## src/rtl/demux_8bit_stream.sv

```systemverilog
// Byte-stream demultiplexer: routes each accepted byte to one of two channel FIFOs
// (sel=0 -> channel 1, sel=1 -> channel 2) and counts bytes delivered per channel.
module demux_8bit_stream #(
    parameter int DEPTH = 2
) (
    input  logic       clk,
    input  logic       rst_n,
    input  logic [7:0] in_data,
    input  logic       in_sel,
    input  logic       in_valid,
    output logic       in_ready,
    output logic [7:0] out1_data,
    output logic       out1_valid,
    input  logic       out1_ready,
    output logic [7:0] out2_data,
    output logic       out2_valid,
    input  logic       out2_ready,
    output logic [7:0] cnt1,
    output logic [7:0] cnt2
);
    localparam int AW = (DEPTH > 1) ? $clog2(DEPTH) : 1;
    localparam logic [AW-1:0] PTR_ONE  = AW'(1);
    localparam logic [AW:0]   OCC_ONE  = (AW+1)'(1);
    localparam logic [AW:0]   FULL_CNT = (AW+1)'(DEPTH);

    logic [7:0]    r_mem1 [DEPTH];
    logic [7:0]    r_mem2 [DEPTH];
    logic [AW-1:0] r_wr1, r_rd1, r_wr2, r_rd2;
    logic [AW:0]   r_occ1, r_occ2;
    logic [7:0]    r_cnt1, r_cnt2;

    logic w_full1, w_full2, w_push1, w_push2, w_pop1, w_pop2;

    // Valid/ready: a transfer happens on a rising edge where both valid and ready are
    // high. in_ready depends only on in_sel and the full flags (never on in_valid or a
    // same-cycle pop); outN_valid depends only on FIFO occupancy.
    assign w_full1    = (r_occ1 == FULL_CNT);
    assign w_full2    = (r_occ2 == FULL_CNT);
    assign in_ready   = in_sel ? ~w_full2 : ~w_full1;
    assign w_push1    = in_valid & in_ready & ~in_sel;
    assign w_push2    = in_valid & in_ready & in_sel;
    assign out1_valid = (r_occ1 != '0);
    assign out2_valid = (r_occ2 != '0);
    assign w_pop1     = out1_valid & out1_ready;
    assign w_pop2     = out2_valid & out2_ready;
    assign out1_data  = r_mem1[r_rd1];
    assign out2_data  = r_mem2[r_rd2];
    assign cnt1       = r_cnt1;
    assign cnt2       = r_cnt2;

    always_ff @(posedge clk or negedge rst_n) begin
        if (!rst_n) begin
            for (int i = 0; i < DEPTH; i++) r_mem1[i] <= 8'h00;
            r_wr1  <= '0;
            r_rd1  <= '0;
            r_occ1 <= '0;
            r_cnt1 <= 8'h00;
        end else begin
            if (w_push1) begin
                r_mem1[r_wr1] <= in_data;
                r_wr1         <= r_wr1 + PTR_ONE;
            end
            if (w_pop1) begin
                r_rd1  <= r_rd1 + PTR_ONE;
                r_cnt1 <= r_cnt1 + 8'd1;
            end
            if (w_push1 && !w_pop1)      r_occ1 <= r_occ1 + OCC_ONE;
            else if (!w_push1 && w_pop1) r_occ1 <= r_occ1 - OCC_ONE;
        end
    end

    always_ff @(posedge clk or negedge rst_n) begin
        if (!rst_n) begin
            for (int i = 0; i < DEPTH; i++) r_mem2[i] <= 8'h00;
            r_wr2  <= '0;
            r_rd2  <= '0;
            r_occ2 <= '0;
            r_cnt2 <= 8'h00;
        end else begin
            if (w_push2) begin
                r_mem2[r_wr2] <= in_data;
                r_wr2         <= r_wr2 + PTR_ONE;
            end
            if (w_pop2) begin
                r_rd2  <= r_rd2 + PTR_ONE;
                r_cnt2 <= r_cnt2 + 8'd1;
            end
            if (w_push2 && !w_pop2)      r_occ2 <= r_occ2 + OCC_ONE;
            else if (!w_push2 && w_pop2) r_occ2 <= r_occ2 - OCC_ONE;
        end
    end
endmodule

```

## config.mk

```make
export PLATFORM = ihp-sg13g2
export DESIGN_NAME = demux_8bit_stream
export DESIGN_NICKNAME = d
export VERILOG_FILES = /design/src/rtl/demux_8bit_stream.sv
export SDC_FILE = /design/constraint.sdc
export NUM_CORES = 1
export LEC_CHECK = 0
export BUFFER_PORTS_ARGS = -buffer_cell sg13g2_buf_2
export CORE_UTILIZATION = 42
export CTS_CLUSTER_SIZE = 6
export DETAILED_ROUTE_END_ITERATION = 16
export PLACE_DENSITY = 0.63
export SYNTH_ARGS = -nofsm -noshare
export SYNTH_HDL_FRONTEND = slang
export SYNTH_SLANG_ARGS = --single-unit
```

## constraint.sdc

```tcl
create_clock -name clk -period 0.95 [get_ports clk]
set_input_delay 0.285 -clock clk [delete_from_list [all_inputs] [get_ports clk]]
set_output_delay 0.285 -clock clk [all_outputs]
set_load 0.01 [all_outputs]
```

==> Yosys cells after proc, flatten, opt, wreduce, memory -nomap -nowiden <==
Index checks and enable logic that the tools add are counted.
{ "word_totals": {"regBits": 56, "wordCells": 73, "inputBits": 14} }
{ "classes": {"muxes": 17, "n_lt_le_gt_ge": 6, "bitwise": 12, "n_eq_ne": 2, "n_reduce_logical": 14, "n_addsub": 10} }
{ "ops": {"columns": ["operator", "n"], "rows": [
  ["two-way mux 8 bit", 8],
  ["bitwise mux 16 bit", 2],
  ["adder 8 x 1 -> 8 bit (second input constant)", 2],
  ["demux 8 bit (select 1 bit)", 2],
  ["greater-or-equal comparator 2 bit (second input constant)", 4],
  ["two-way mux 2 bit", 4],
  ["NOT 1 -> 2 bit", 4],
  ["nonzero test 2 bit", 4],
  ["logical AND 1 bit", 6],
  ["bitwise AND 1 bit", 5],
  ["adder 1 bit (second input constant)", 4],
  ["adder 2 x 1 -> 2 bit (second input constant)", 2],
  ["equality test 2 bit (second input constant)", 2],
  ["zero test 1 bit", 4],
  ["< comparator 2 x 1 -> 1 bit (second input constant)", 2],
  ["subtractor 2 x 1 -> 2 bit (second input constant)", 2],
  ["NOT 1 bit", 3],
  ["two-way mux 1 bit", 1]
]} }

==> Longest topological paths before layout <==
Gate-level depths: netlist (run 1).
{ "depth": {"ltp_word": 9, "depth_mapped": 4} }

==> Worst setup path before layout (run 1) <==
Ideal clock, no wire load.
{ "synth_path": {"path_type": "in2reg", "startpoint": "input in_sel", "endpoint": "register r_mem1[10] (netlist name)", "path_buffers": 0, "required_ps": 828, "slack_ps": -50, "setup_ps": 122, "cell_stages": 3, "t_arrival_ps": 879, "cell_sequence": "nand2b_2 -> nor3_2 -> mux2_1"} }
{ "synth_between": {"elab_chain_cells": 3, "word_cells_on_any_way": 4, "classes_between": "mux: 1; bitwise: 3"} }
{ "synth_rtl": {"columns": ["element", "line_no", "source"], "rows": [
  ["from (decl)", "9", "input logic in_sel,"],
  ["two-way mux 1 bit", "39", "assign in_ready = in_sel ? ~w_full2 : ~w_full1;"],
  ["bitwise AND 1 bit", "40", "assign w_push1 = in_valid & in_ready & ~in_sel;"],
  ["bitwise AND 1 bit *", "40", null],
  ["to (signal, indexed assignment)", "60", "r_mem1[r_wr1] <= in_data;"],
  ["to (decl)", "26", "logic [7:0] r_mem1 [DEPTH];"]
]} }
Every way passes the cells marked *; elsewhere a longest branch is shown, timed or not.
A chain may end at the register's enable or synchronous reset.

==> Worst setup path after layout (run 1) <==
{ "layout_path": {"startpoint": "register r_rd2", "endpoint": "output out2_data[2]"} }
{ "layout_between": {"elab_chain_cells": 4} }
{ "layout_rtl": {"columns": ["element", "line_no", "source"], "rows": [
  ["from (decl)", "28", "logic [AW-1:0] r_wr1, r_rd1, r_wr2, r_rd2;"],
  ["from (signal assigned)", "85", "r_rd2 <= r_rd2 + PTR_ONE;"],
  ["NOT 1 -> 2 bit (implied by the code)", "47", "assign out2_data = r_mem2[r_rd2];"],
  ["two-way mux 8 bit (implied by the code) (3 in a row)", "47", null],
  ["to (decl)", "15", "output logic [7:0] out2_data,"]
]} }
Every way passes these cells. The select of a mux whose other input is x is not followed.

==> results of run 1 <==
[kinds of logic (layout without fill, tap and decap cells)]
group / Yosys count / in the layout
simple gates: 44 / 44
flops: 56 / 56
xor+xnor: 18 / 18
compound gates: 15 / 15
mux: 50 / 50
buf+inv: 14 / 114
[flip-flops by register name, summed over array words and instances, names as in the netlist]
name / count
r_mem1: 16
r_mem2: 16
cnt1: 8
cnt2: 8
r_occ1: 2
r_occ2: 2
r_rd1: 1
r_rd2: 1
r_wr1: 1
r_wr2: 1
[worst paths after layout]
kind                                            start                endpoint  cells after the start
max in group asynchronous                       rst_n   r_mem2[7]$_DFFE_PN0P_                      2
worst min-delay path                       in_data[2]  r_mem2[10]$_DFFE_PN0P_                      2
worst max register to register  r_occ2[1]$_DFFE_PN0P_  r_mem2[14]$_DFFE_PN0P_                      5
min in group asynchronous                       rst_n   r_mem2[8]$_DFFE_PN0P_                      1
worst max-delay path                r_rd2$_DFFE_PN0P_            out2_data[2]                      3
worst min register to register    cnt1[7]$_DFFE_PN0P_     cnt1[7]$_DFFE_PN0P_                      1
[cell type report]
class / instances / share of cell area
multi-input combinational: 127 / 0.307
timing repair buffer: 97 / 0.184
inverter: 8 / 0.00757
clock buffer: 9 / 0.0227
sequential: 56 / 0.479
[power groups by stage]
stage               logic [mW]  registers, mW  clock network, mW
finish                    2.73           5.03              0.820
floorplan                 1.39           5.01                  0
global route              3.00           5.13              0.928
global placement          2.45           5.03                  0
CTS                       2.66           5.04              0.841
detailed placement        2.48           5.04                  0
[Yosys cell counts]
library cell	number
dfrbpq_1	56
mux2_1	49
xnor2_1	11
o21ai_1	10
inv_1	8
nor2b_1	7
xor2_1	7
nand2_1	6
buf_1	5
nor3_1	5
nand3_1	4
nor2_1	4
nor4_1	4
a21oi_1	3
and2_1	3
nand2b_1	3
a21o_1	2
nor3_2	2
or2_1	2
buf_4	1
mux2_2	1
nand2_2	1
nand2b_2	1
nand3b_1	1
nand4_1	1
[layer usage]
metal / part of all wire / vias up
Metal5: 0 / -
Metal4: 0.0076 / 0
Metal3: 0.44 / 12
Metal2: 0.55 / 728
Metal1: - / 927
[cells in the final DEF (no fill, tap or decap), drive strengths merged, types with 7 or more instances in the layout]
cell    Yosys  layout
nor2b       7       7
nand2       7       7
buf         6     106
o21ai      10      10
xnor2      11      11
mux2       50      50
inv         8       8
xor2        7       7
nor3        7       7
dfrbpq     56      56
[per-stage QoR]
step,instance area (um2),setup TNS [ns],utilization,instances
after floorplan,4570,-0.402,-,197
after global placement,5320,-0.549,0.503,275
after detailed placement,5320,-0.659,0.503,275
after CTS,5590,-2.22,0.528,289
after global routing,5750,-3.52,0.544,297
final,5750,-1.97,0.544,297
[worst max-delay path, stage by stage (launching register included)]
cell,delay [ns]
dfrbpq_2,0.21
buf_8,0.09
mux2_1,0.17
buf_2,0.09
[what timing repair did]
item,in CTS,in global routing
resized for setup,19,13
hold buffers,0,0
setup buffers,5,9
endpoints found under the setup margin,19,33
pin swaps,1,3
endpoints found under the hold margin,0,0
==> results.sh, run 1 <==
export IMPL_power_internal_mw=6.65
export IMPL_dpl_hpwl_um=5560
export IMPL_finClkSkew_ns=0.00470
export IMPL_drive_gt1_frac=0.330
export IMPL_p_seq_frac=0.586
export IMPL_gp_congestion=0.472
export IMPL_ys_types=25
export IMPL_nFillCells=582
export IMPL_drc=0
export IMPL_setup_viol=19
export IMPL_drtIter0Drc=58
export IMPL_fin_crit_ns=1.08
export IMPL_syn_nets=211
export IMPL_io_pin_count=49
export IMPL_final_hold_violation_count=0
export IMPL_wirelength_metal2_um=4160
export IMPL_grt_pass1_wl_um=11700
export IMPL_grtUsagemetal4=0
export IMPL_num_rows=27
export IMPL_finalNetCount=313
export IMPL_post_place_ws_ns=-0.0462
export IMPL_cts_sinks=56
export IMPL_clkTransAtPathRegs_ns=0.05
export IMPL_switching_share=0.225
export IMPL_multi_input_area_mm2=0.00177
export IMPL_tightest_slew_ns=0.223
export IMPL_regArea_mm2=0.00275
export IMPL_fp_dieW_um=139
export IMPL_share_comb_of_total_power=0.319
export IMPL_synth_comb_area_leader="multiplexers"
export IMPL_antennaDiodeCount=0
export IMPL_areaGrowthSynthToFinish_pct=25.9
export IMPL_dieHeight_um=139
export IMPL_violations="setup timing"
export IMPL_synth_compound_area_share=0.0314
export IMPL_track_usage=0.0545
export IMPL_core_area_mm2=0.0106
export IMPL_worstPathArrival_ns=0.79
export IMPL_outcome="complete, but fails checks"
export IMPL_routedWlPerCell_um=25.3
export IMPL_p_sw_mw=1.93
export IMPL_synthSimpleGateAreaFrac=0.0910
export IMPL_grt_overflow_total=0
export IMPL_fin_crit_sh=1.13
export IMPL_yosys_area_top_type="dfrbpq_1"
export IMPL_syn_cell_area_mm2=0.00457
export IMPL_ctsHtreeMaxLevel=3
export IMPL_holdWs_ns=0.261
export IMPL_finalPower_mw=8.58
export IMPL_synth_top_cell_area_share=0.601
export IMPL_grt_antenna_before_repair=0
export IMPL_r2r_setup_slack_ns=0.02
export IMPL_wl_metal4_um=57
export IMPL_synthTopCellsByArea="dfrbpq_1, mux2_1, xnor2_1"
export IMPL_leakage_nw=340
export IMPL_clockBufferDepth=2
export IMPL_grt_pass1_vias=1865
export IMPL_port_buffers=48
export IMPL_grt_max_degree=9
export IMPL_power_density_mw_per_mm2=1490
export IMPL_worstSetupPathType="flop to output port"
export IMPL_via_count=1667
export IMPL_insertion_delay_ns=0.24
export IMPL_cp_max_fo=5
export IMPL_netlist_instances=197
export IMPL_end_kind="output port"
export IMPL_ys_warn_count=1
export IMPL_setup_ws_ns=-0.127
export IMPL_cts_tree="built"
export IMPL_seq_area_frac_synth=0.601
export IMPL_slew_violations=0
export IMPL_hp_class="primary input to flop"
export IMPL_cts_buffers=9
export IMPL_required_ns=0.66
export IMPL_nWellTaps=0
export IMPL_totalWireLength_um=7510
export IMPL_power_frac_clock=0.096
export IMPL_routed_via_density=5.61
export IMPL_initial_core_util=0.432
export IMPL_die_area_mm2=0.0194
export IMPL_dr_pass1_iters=4
export IMPL_relSlewSlack=0.911
export IMPL_syn_avg_cell_area_um2=23.2
export IMPL_drtAntennaViolNets=0
export IMPL_grt_util_metal2=0.130
export IMPL_rsz0062_at_grt="true"
export IMPL_top_usage_layer="Metal2"
export IMPL_ctsRootBufferMaster="buf_4"
export IMPL_fmax_ghz=0.928
export IMPL_maxCapViolations=0
export IMPL_synth_xor_area_frac=0.0572
export IMPL_ys_ff_latch=56
export IMPL_crit_path_start_kind="flop"
export IMPL_vdd_ir_drop_max_uv=9520
export IMPL_synth_area_mux_share=0.199
export IMPL_fanout_violations=0
export IMPL_grt_util_metal3=0.0925
export IMPL_metal3_length_um=3300
(Power assumes the default switching activity.)
==> run 2, diff against run 1 <==
--- a/config.mk
+++ b/config.mk
@@ -5,7 +5,10 @@
 export SDC_FILE = /design/constraint.sdc
 export NUM_CORES = 1
 export LEC_CHECK = 0
+export ABC_AREA = 1
+export ABC_CLOCK_PERIOD_IN_PS = 950
 export BUFFER_PORTS_ARGS = -buffer_cell sg13g2_buf_2
+export CORE_MARGIN = 25
 export CORE_UTILIZATION = 42
 export CTS_CLUSTER_SIZE = 6
 export DETAILED_ROUTE_END_ITERATION = 16
==> run 2 against run 1 <==
The flow still finishes with violations (setup timing). Worst hold slack better by 0.027 ns. Core utilization down 0.44 points. Worst setup slack better by 0.0065 ns. Register-to-register slack about the same. Synthesized cell count up 24%. Clock power about the same. Synthesized area up 1.1%. Die area up 24%. Flip-flop and latch count unchanged. Final area down 0.35%. Final cell count up 17%. Sequential power up 2%. Largest power group unchanged. Highest routed layer unchanged.
==> results.sh, run 2 <==
export IMPL_crit_end="out2_data[3]"
export IMPL_dr_pass1_iters=4
export IMPL_worstPathArrival_ns=0.79
export IMPL_setup_viol=18
export IMPL_cts_buffers=9
export IMPL_dpl_hpwl_um=6300
export IMPL_grt_antenna_before_repair=0
export IMPL_power_density_mw_per_mm2=1550
export IMPL_finalPower_mw=8.87
export IMPL_synth_comb_area_leader="simple AND/OR/NAND/NOR gates"
export IMPL_ctsHtreeMaxLevel=3
export IMPL_die_area_mm2=0.0240
export IMPL_num_rows=27
export IMPL_fin_crit_ns=1.07
export IMPL_fanout_violations=0
export IMPL_antennaDiodeCount=0
export IMPL_ys_ff_latch=56
export IMPL_yosys_area_top_type="dfrbpq_1"
export IMPL_fp_dieW_um=155
export IMPL_synth_area_mux_share=0.0629
export IMPL_nFillCells=605
export IMPL_crit_start="r_rd2$_DFFE_PN0P_"
export IMPL_drtIter0Drc=83
export IMPL_switching_share=0.253
export IMPL_ys_flop_type="dfrbpq_1"
export IMPL_crit_path_start_kind="flop"
export IMPL_vdd_ir_drop_max_uv=21700
export IMPL_worstSetupPathType="flop to output port"
export IMPL_tightest_slew_ns=0.211
export IMPL_slew_violations=0
export IMPL_areaGrowthSynthToFinish_pct=24.1
export IMPL_ff2ff_path_depth=8
export IMPL_rsz0062_at_grt="true"
export IMPL_drive_gt1_frac=0.311
export IMPL_grt_pass1_wl_um=12600
export IMPL_finalNetCount=363
export IMPL_gp_congestion=0.505
export IMPL_maxCapViolations=0
export IMPL_final_cell_mix="buf_2, dfrbpq_1, nand2_1"
export IMPL_port_buffers=48
export IMPL_wl_metal4_um=57
export IMPL_via_count=1920
export IMPL_synthTopCellsByArea="dfrbpq_1, o21ai_1, nand2_1"
export IMPL_relSlewSlack=0.916
export IMPL_fin_crit_sh=1.13
export IMPL_wirelength_metal2_um=4360
export IMPL_syn_avg_cell_area_um2=18.8
export IMPL_power_frac_clock=0.092
export IMPL_p_sw_mw=2.24
export IMPL_grt_overflow_total=0
export IMPL_cts_sinks=56
export IMPL_dpl_cell_count=323
export IMPL_share_comb_of_total_power=0.328
export IMPL_track_usage=0.0475
export IMPL_grt_pass1_vias=2011
export IMPL_grt_max_degree=9
export IMPL_clockBufferDepth=2
export IMPL_ys_types=24
export IMPL_final_util=0.539
export IMPL_post_place_ws_ns=-0.0624
export IMPL_largestRegisters="r_mem1: 16 flops, r_mem2: 16 flops"
export IMPL_metal3_length_um=3610
export IMPL_fmax_ghz=0.934
export IMPL_hp_class="primary input to asynchronous set/reset pin"
export IMPL_synth_compound_area_share=0.0912
export IMPL_synthSimpleGateAreaFrac=0.141
export IMPL_p_seq_frac=0.580
export IMPL_outcome="complete, but fails checks"
export IMPL_syn_nets=259
export IMPL_finClkSkew_ns=0.00490
export IMPL_power_internal_mw=6.63
export IMPL_violations="setup timing"
export IMPL_seq_area_frac_synth=0.594
export IMPL_leakage_nw=341
export IMPL_r2r_start="r_occ1[0]$_DFFE_PN0P_"
export IMPL_final_hold_violation_count=0
export IMPL_dieHeight_um=155
export IMPL_final_common_cell="buf_2"
export IMPL_insertion_delay_ns=0.24
export IMPL_core_area_mm2=0.0106
export IMPL_hold_buffers=0
export IMPL_synth_top_cell_area_share=0.594
export IMPL_routed_via_density=5.53
export IMPL_cts_tree="built"
export IMPL_nWellTaps=0
export IMPL_synth_xor_area_frac=0.0566
export IMPL_yosys_top_cells_count="dfrbpq_1, nand2_1, o21ai_1, inv_1, mux2_1"
export IMPL_required_ns=0.66
export IMPL_initial_core_util=0.434
export IMPL_routedWlPerCell_um=23.1
export IMPL_multi_input_area_mm2=0.00163
export IMPL_drtAntennaViolNets=0
export IMPL_end_kind="output port"
export IMPL_fin_cells=347
export IMPL_ctsRootBufferMaster="buf_4"
export IMPL_netlist_instances=245
export IMPL_io_pin_count=49
export IMPL_ys_warn_count=1
export IMPL_syn_cell_area_mm2=0.00462
export IMPL_drc=0
export IMPL_synth_most_common_cell="dfrbpq_1"
export IMPL_setup_ws_ns=-0.121
export IMPL_regArea_mm2=0.00276
export IMPL_cp_max_fo=5
export IMPL_r2r_end="r_occ1[0]$_DFFE_PN0P_"
export IMPL_r2r_setup_slack_ns=0.02
export IMPL_holdWs_ns=0.289
export IMPL_clkTransAtPathRegs_ns=0.05
export IMPL_totalWireLength_um=8030
## run 2: cell types whose count changed in the layout (fill, tap and decap cells not counted), moves of 4 or more
| cell | change |
|---|---|
| buf_2 | -6 |
| a21oi_2 | +4 |
| buf_1 | +8 |
| inv_1 | +13 |
| inv_4 | +4 |
| nand2_1 | +38 |
| mux2_1 | -33 |
| o21ai_1 | +26 |
## run 2: kinds of logic (layout without fill, tap and decap cells)
logic type / after synthesis / in the layout
AND/OR/NAND/NOR: 77 / 77
flip-flops: 56 / 56
buffers and inverters: 34 / 136
multiplexers: 16 / 16
AO/OA/AOI/OAI: 44 / 44
XOR/XNOR: 18 / 18
## run 2: area by class of cell
| class | instances | share of cell area |
|---|---|---|
| clock buffer | 9 | 0.0228 |
| inverter | 28 | 0.0313 |
| multi-input combinational | 155 | 0.284 |
| sequential | 56 | 0.481 |
| timing repair buffer | 99 | 0.180 |
## run 2: power groups by stage
stage	clock network (mW)	registers [mW]	logic, mW
2_1_floorplan	0	5.10	1.61
3_3_place_gp	0	5.16	2.69
3_5_place_dp	0	5.17	2.74
4_1_cts	0.848	5.15	2.90
5_1_grt	0.936	5.24	3.23
6_report	0.819	5.14	2.91
## run 2: through the flow
| step | TNS, ns | cell area (um2) |
|---|---|---|
| 2_1_floorplan | 0 | 4620 |
| 3_3_place_gp | -0.208 | 5400 |
| 3_5_place_dp | -0.481 | 5400 |
| 4_1_cts | -2.25 | 5620 |
| 5_1_grt | -3.44 | 5730 |
| 6_report | -1.83 | 5730 |
## run 2: repair_timing
action / CTS / global route
setup buffers: 4 / 11
gates resized for setup: 12 / 7
endpoints found under the setup margin: 19 / 32
pin swaps: 0 / 4
## run 2: metal layers
metal   up-vias  share of wire  GRT usage
Metal5        -              0          0
Metal1     1051              -          -
Metal4        0         0.0071          0
Metal3       18           0.45     0.0764
Metal2      851           0.54      0.118
## run 2: critical path, stage by stage, from the launching register on
cell and delay, ns:
dfrbpq_2 0.21, buf_8 0.08, mux2_1 0.17, buf_2 0.09
## run 2: worst min-delay path by stage
stage                           start                     end  slack, ns  cells after the start
5_1_grt                         rst_n   r_mem2[8]$_DFFE_PN0P_       0.27                      1
4_1_cts                      in_valid       r_wr1$_DFFE_PN0P_       0.28                      3
3_3_place_gp   r_mem2[10]$_DFFE_PN0P_  r_mem2[10]$_DFFE_PN0P_       0.28                      2
3_5_place_dp    r_mem2[9]$_DFFE_PN0P_   r_mem2[9]$_DFFE_PN0P_       0.28                      2
6_report                        rst_n  r_mem2[12]$_DFFE_PN0P_       0.29                      1
2_1_floorplan  r_mem1[13]$_DFFE_PN0P_  r_mem1[13]$_DFFE_PN0P_       0.27                      2
==> run 3, diff against run 2 <==
--- a/config.mk
+++ b/config.mk
@@ -8,11 +8,13 @@
 export ABC_AREA = 1
 export ABC_CLOCK_PERIOD_IN_PS = 950
 export BUFFER_PORTS_ARGS = -buffer_cell sg13g2_buf_2
+export CELL_PAD_IN_SITES_DETAIL_PLACEMENT = 1
+export CELL_PAD_IN_SITES_GLOBAL_PLACEMENT = 2
 export CORE_MARGIN = 25
-export CORE_UTILIZATION = 42
+export CORE_UTILIZATION = 34
 export CTS_CLUSTER_SIZE = 6
 export DETAILED_ROUTE_END_ITERATION = 16
-export PLACE_DENSITY = 0.63
+export PLACE_DENSITY = 0.73
 export SYNTH_ARGS = -nofsm -noshare
 export SYNTH_HDL_FRONTEND = slang
 export SYNTH_SLANG_ARGS = --single-unit
==> run 3 against run 2 <==
The flow still finishes with violations (setup timing). Combinational power grew 12%. Final area grew 3.5%. First-iteration DRC count shrank 39%. Final cell count grew 2.3%. Routed wire length grew 10%. Non-clock buffer count grew 8. Clock skew is essentially flat. Worst setup slack lost 0.0056 ns. Worst hold slack lost 0.021 ns. Count of clock-buffer cells in the layout is the same.
==> results.sh, run 3 (synthesis results as in run 2) <==
export IMPL_routedWlPerCell_um=24.9
export IMPL_cts_tree="built"
export IMPL_final_cell_mix="buf_2, dfrbpq_1, nand2_1"
export IMPL_track_usage=0.0438
export IMPL_relSlewSlack=0.950
export IMPL_grt_overflow_total=0
export IMPL_cp_max_fo=6
export IMPL_ctsHtreeMaxLevel=3
export IMPL_dr_pass1_iters=4
export IMPL_finClkSkew_ns=0.00507
export IMPL_num_rows=30
export IMPL_post_place_ws_ns=-0.0497
export IMPL_final_hold_violation_count=0
export IMPL_routed_via_density=5.52
export IMPL_r2r_start="r_occ2[0]$_DFFE_PN0P_"
export IMPL_p_seq_frac=0.557
export IMPL_initial_core_util=0.352
export IMPL_maxCapViolations=0
export IMPL_drtIter0Drc=51
export IMPL_wl_metal4_um=5
export IMPL_finalPower_mw=9.29
export IMPL_p_sw_mw=2.41
export IMPL_leakage_nw=457
export IMPL_setup_ws_ns=-0.126
export IMPL_power_frac_clock=0.090
export IMPL_final_area_mm2=0.00593
export IMPL_wirelength_metal2_um=4830
export IMPL_port_buffers=48
export IMPL_core_area_mm2=0.0131
export IMPL_crit_end="out1_data[4]"
export IMPL_drive_gt1_frac=0.377
export IMPL_holdWs_ns=0.268
export IMPL_metal3_length_um=4000
export IMPL_via_count=1958
export IMPL_final_common_cell="buf_2"
export IMPL_drc=0
export IMPL_rsz0062_at_grt="true"
export IMPL_clkTransAtPathRegs_ns=0.05
export IMPL_largestRegisters="r_mem1: 16 flops, r_mem2: 16 flops"
export IMPL_fmax_ghz=0.929
export IMPL_clockBufferDepth=2
export IMPL_fin_crit_ns=1.08
export IMPL_insertion_delay_ns=0.24
export IMPL_grt_antenna_before_repair=0
export IMPL_fp_dieW_um=167
export IMPL_drtAntennaViolNets=0
export IMPL_required_ns=0.66
export IMPL_nWellTaps=0
export IMPL_areaGrowthSynthToFinish_pct=28.5
export IMPL_fin_crit_sh=1.13
export IMPL_tightest_slew_ns=0.126
export IMPL_fanout_violations=0
export IMPL_share_comb_of_total_power=0.352
export IMPL_outcome="complete, but fails checks"
export IMPL_gp_congestion=0.510
export IMPL_ff2ff_path_depth=8
export IMPL_fin_cells=355
export IMPL_setup_viol=19
export IMPL_r2r_setup_slack_ns=0.02
export IMPL_grt_pass1_wl_um=13900
export IMPL_r2r_end="r_mem2[6]$_DFFE_PN0P_"
export IMPL_cts_buffers=9
export IMPL_grt_pass1_vias=2159
export IMPL_hp_class="primary input to asynchronous set/reset pin"
export IMPL_crit_path_start_kind="flop"
export IMPL_cts_sinks=56
export IMPL_dpl_cell_count=329
export IMPL_ctsRootBufferMaster="buf_4"
export IMPL_power_internal_mw=6.88
export IMPL_vdd_ir_drop_max_uv=12700
export IMPL_grt_max_degree=9
export IMPL_totalWireLength_um=8840
export IMPL_power_density_mw_per_mm2=1560
export IMPL_worstSetupPathType="flop to output port"
export IMPL_end_kind="output port"
export IMPL_die_area_mm2=0.0277
export IMPL_crit_start="r_rd1$_DFFE_PN0P_"
export IMPL_io_pin_count=49
export IMPL_worstPathArrival_ns=0.79
export IMPL_slew_violations=0
export IMPL_violations="setup timing"
export IMPL_finalNetCount=371
export IMPL_switching_share=0.259
export IMPL_placed_area_mm2=0.00543
export IMPL_dieHeight_um=167
export IMPL_antennaDiodeCount=0
export IMPL_dpl_hpwl_um=6880
run 3: cell count changes in the layout (fill, tap and decap cells not counted), moves of 3 or more:
| cell | delta |
|---|---|
| nor2_2 | +4 |
| buf_2 | +5 |
| nand2_1 | -5 |
| nand2_2 | +5 |
| nor2_1 | -4 |
| buf_8 | +3 |
run 3: final cells by class:
| type | instances | area [um2] |
|---|---|---|
| inverter | 28 | 201 |
| multi-input combinational | 155 | 1680 |
| fill | 889 | 7180 |
| clock buffer | 9 | 131 |
| timing repair buffer | 107 | 1160 |
| sequential | 56 | 2760 |
run 3: repair_timing:
item                                    CTS  global route
pin swaps                                 5             9
setup buffers                            14             5
hold buffers                              0             0
endpoints found under the setup margin   19            69
gates resized for setup                  23            27
run 3: per-stage QoR:
step / setup TNS (ns) / util
floorplan: 0 / -
global placement: -0.348 / 0.414
detailed placement: -1.22 / 0.414
CTS: -2.23 / 0.443
global route: -3.96 / 0.452
finish: -1.88 / 0.452
run 3: worst min-delay path by stage:
stage	start	end	slack [ns]	cells after the start
after floorplan	r_mem1[13]$_DFFE_PN0P_	r_mem1[13]$_DFFE_PN0P_	0.27	2
after global placement	r_mem1[15]$_DFFE_PN0P_	r_mem1[15]$_DFFE_PN0P_	0.28	2
after detailed placement	r_mem2[2]$_DFFE_PN0P_	r_mem2[2]$_DFFE_PN0P_	0.28	2
after CTS	rst_n	cnt2[1]$_DFFE_PN0P_	0.26	1
after global routing	rst_n	cnt2[1]$_DFFE_PN0P_	0.25	1
final	rst_n	cnt2[1]$_DFFE_PN0P_	0.27	1
run 3: power groups by stage:
stage	registers [mW]	logic, mW	clock network, mW
after floorplan	5.10	1.61	0
after global placement	5.18	2.71	0
after CTS	5.16	3.22	0.873
after detailed placement	5.20	2.77	0
after global routing	5.27	3.61	0.951
final	5.17	3.27	0.840
run 3: worst max-delay path, cell delays in order, from the launching register on:
cell and delay (ns):
dfrbpq_2 0.21, buf_8 0.09, mux2_1 0.16, buf_2 0.09
run 3: metal layers:
metal / share of wire / track usage / up-vias
Metal1: - / - / 1061
Metal3: 0.45 / 0.0693 / 2
Metal2: 0.55 / 0.110 / 895
Metal4: 0.00057 / 0 / 0
Metal5: 0 / 0 / -
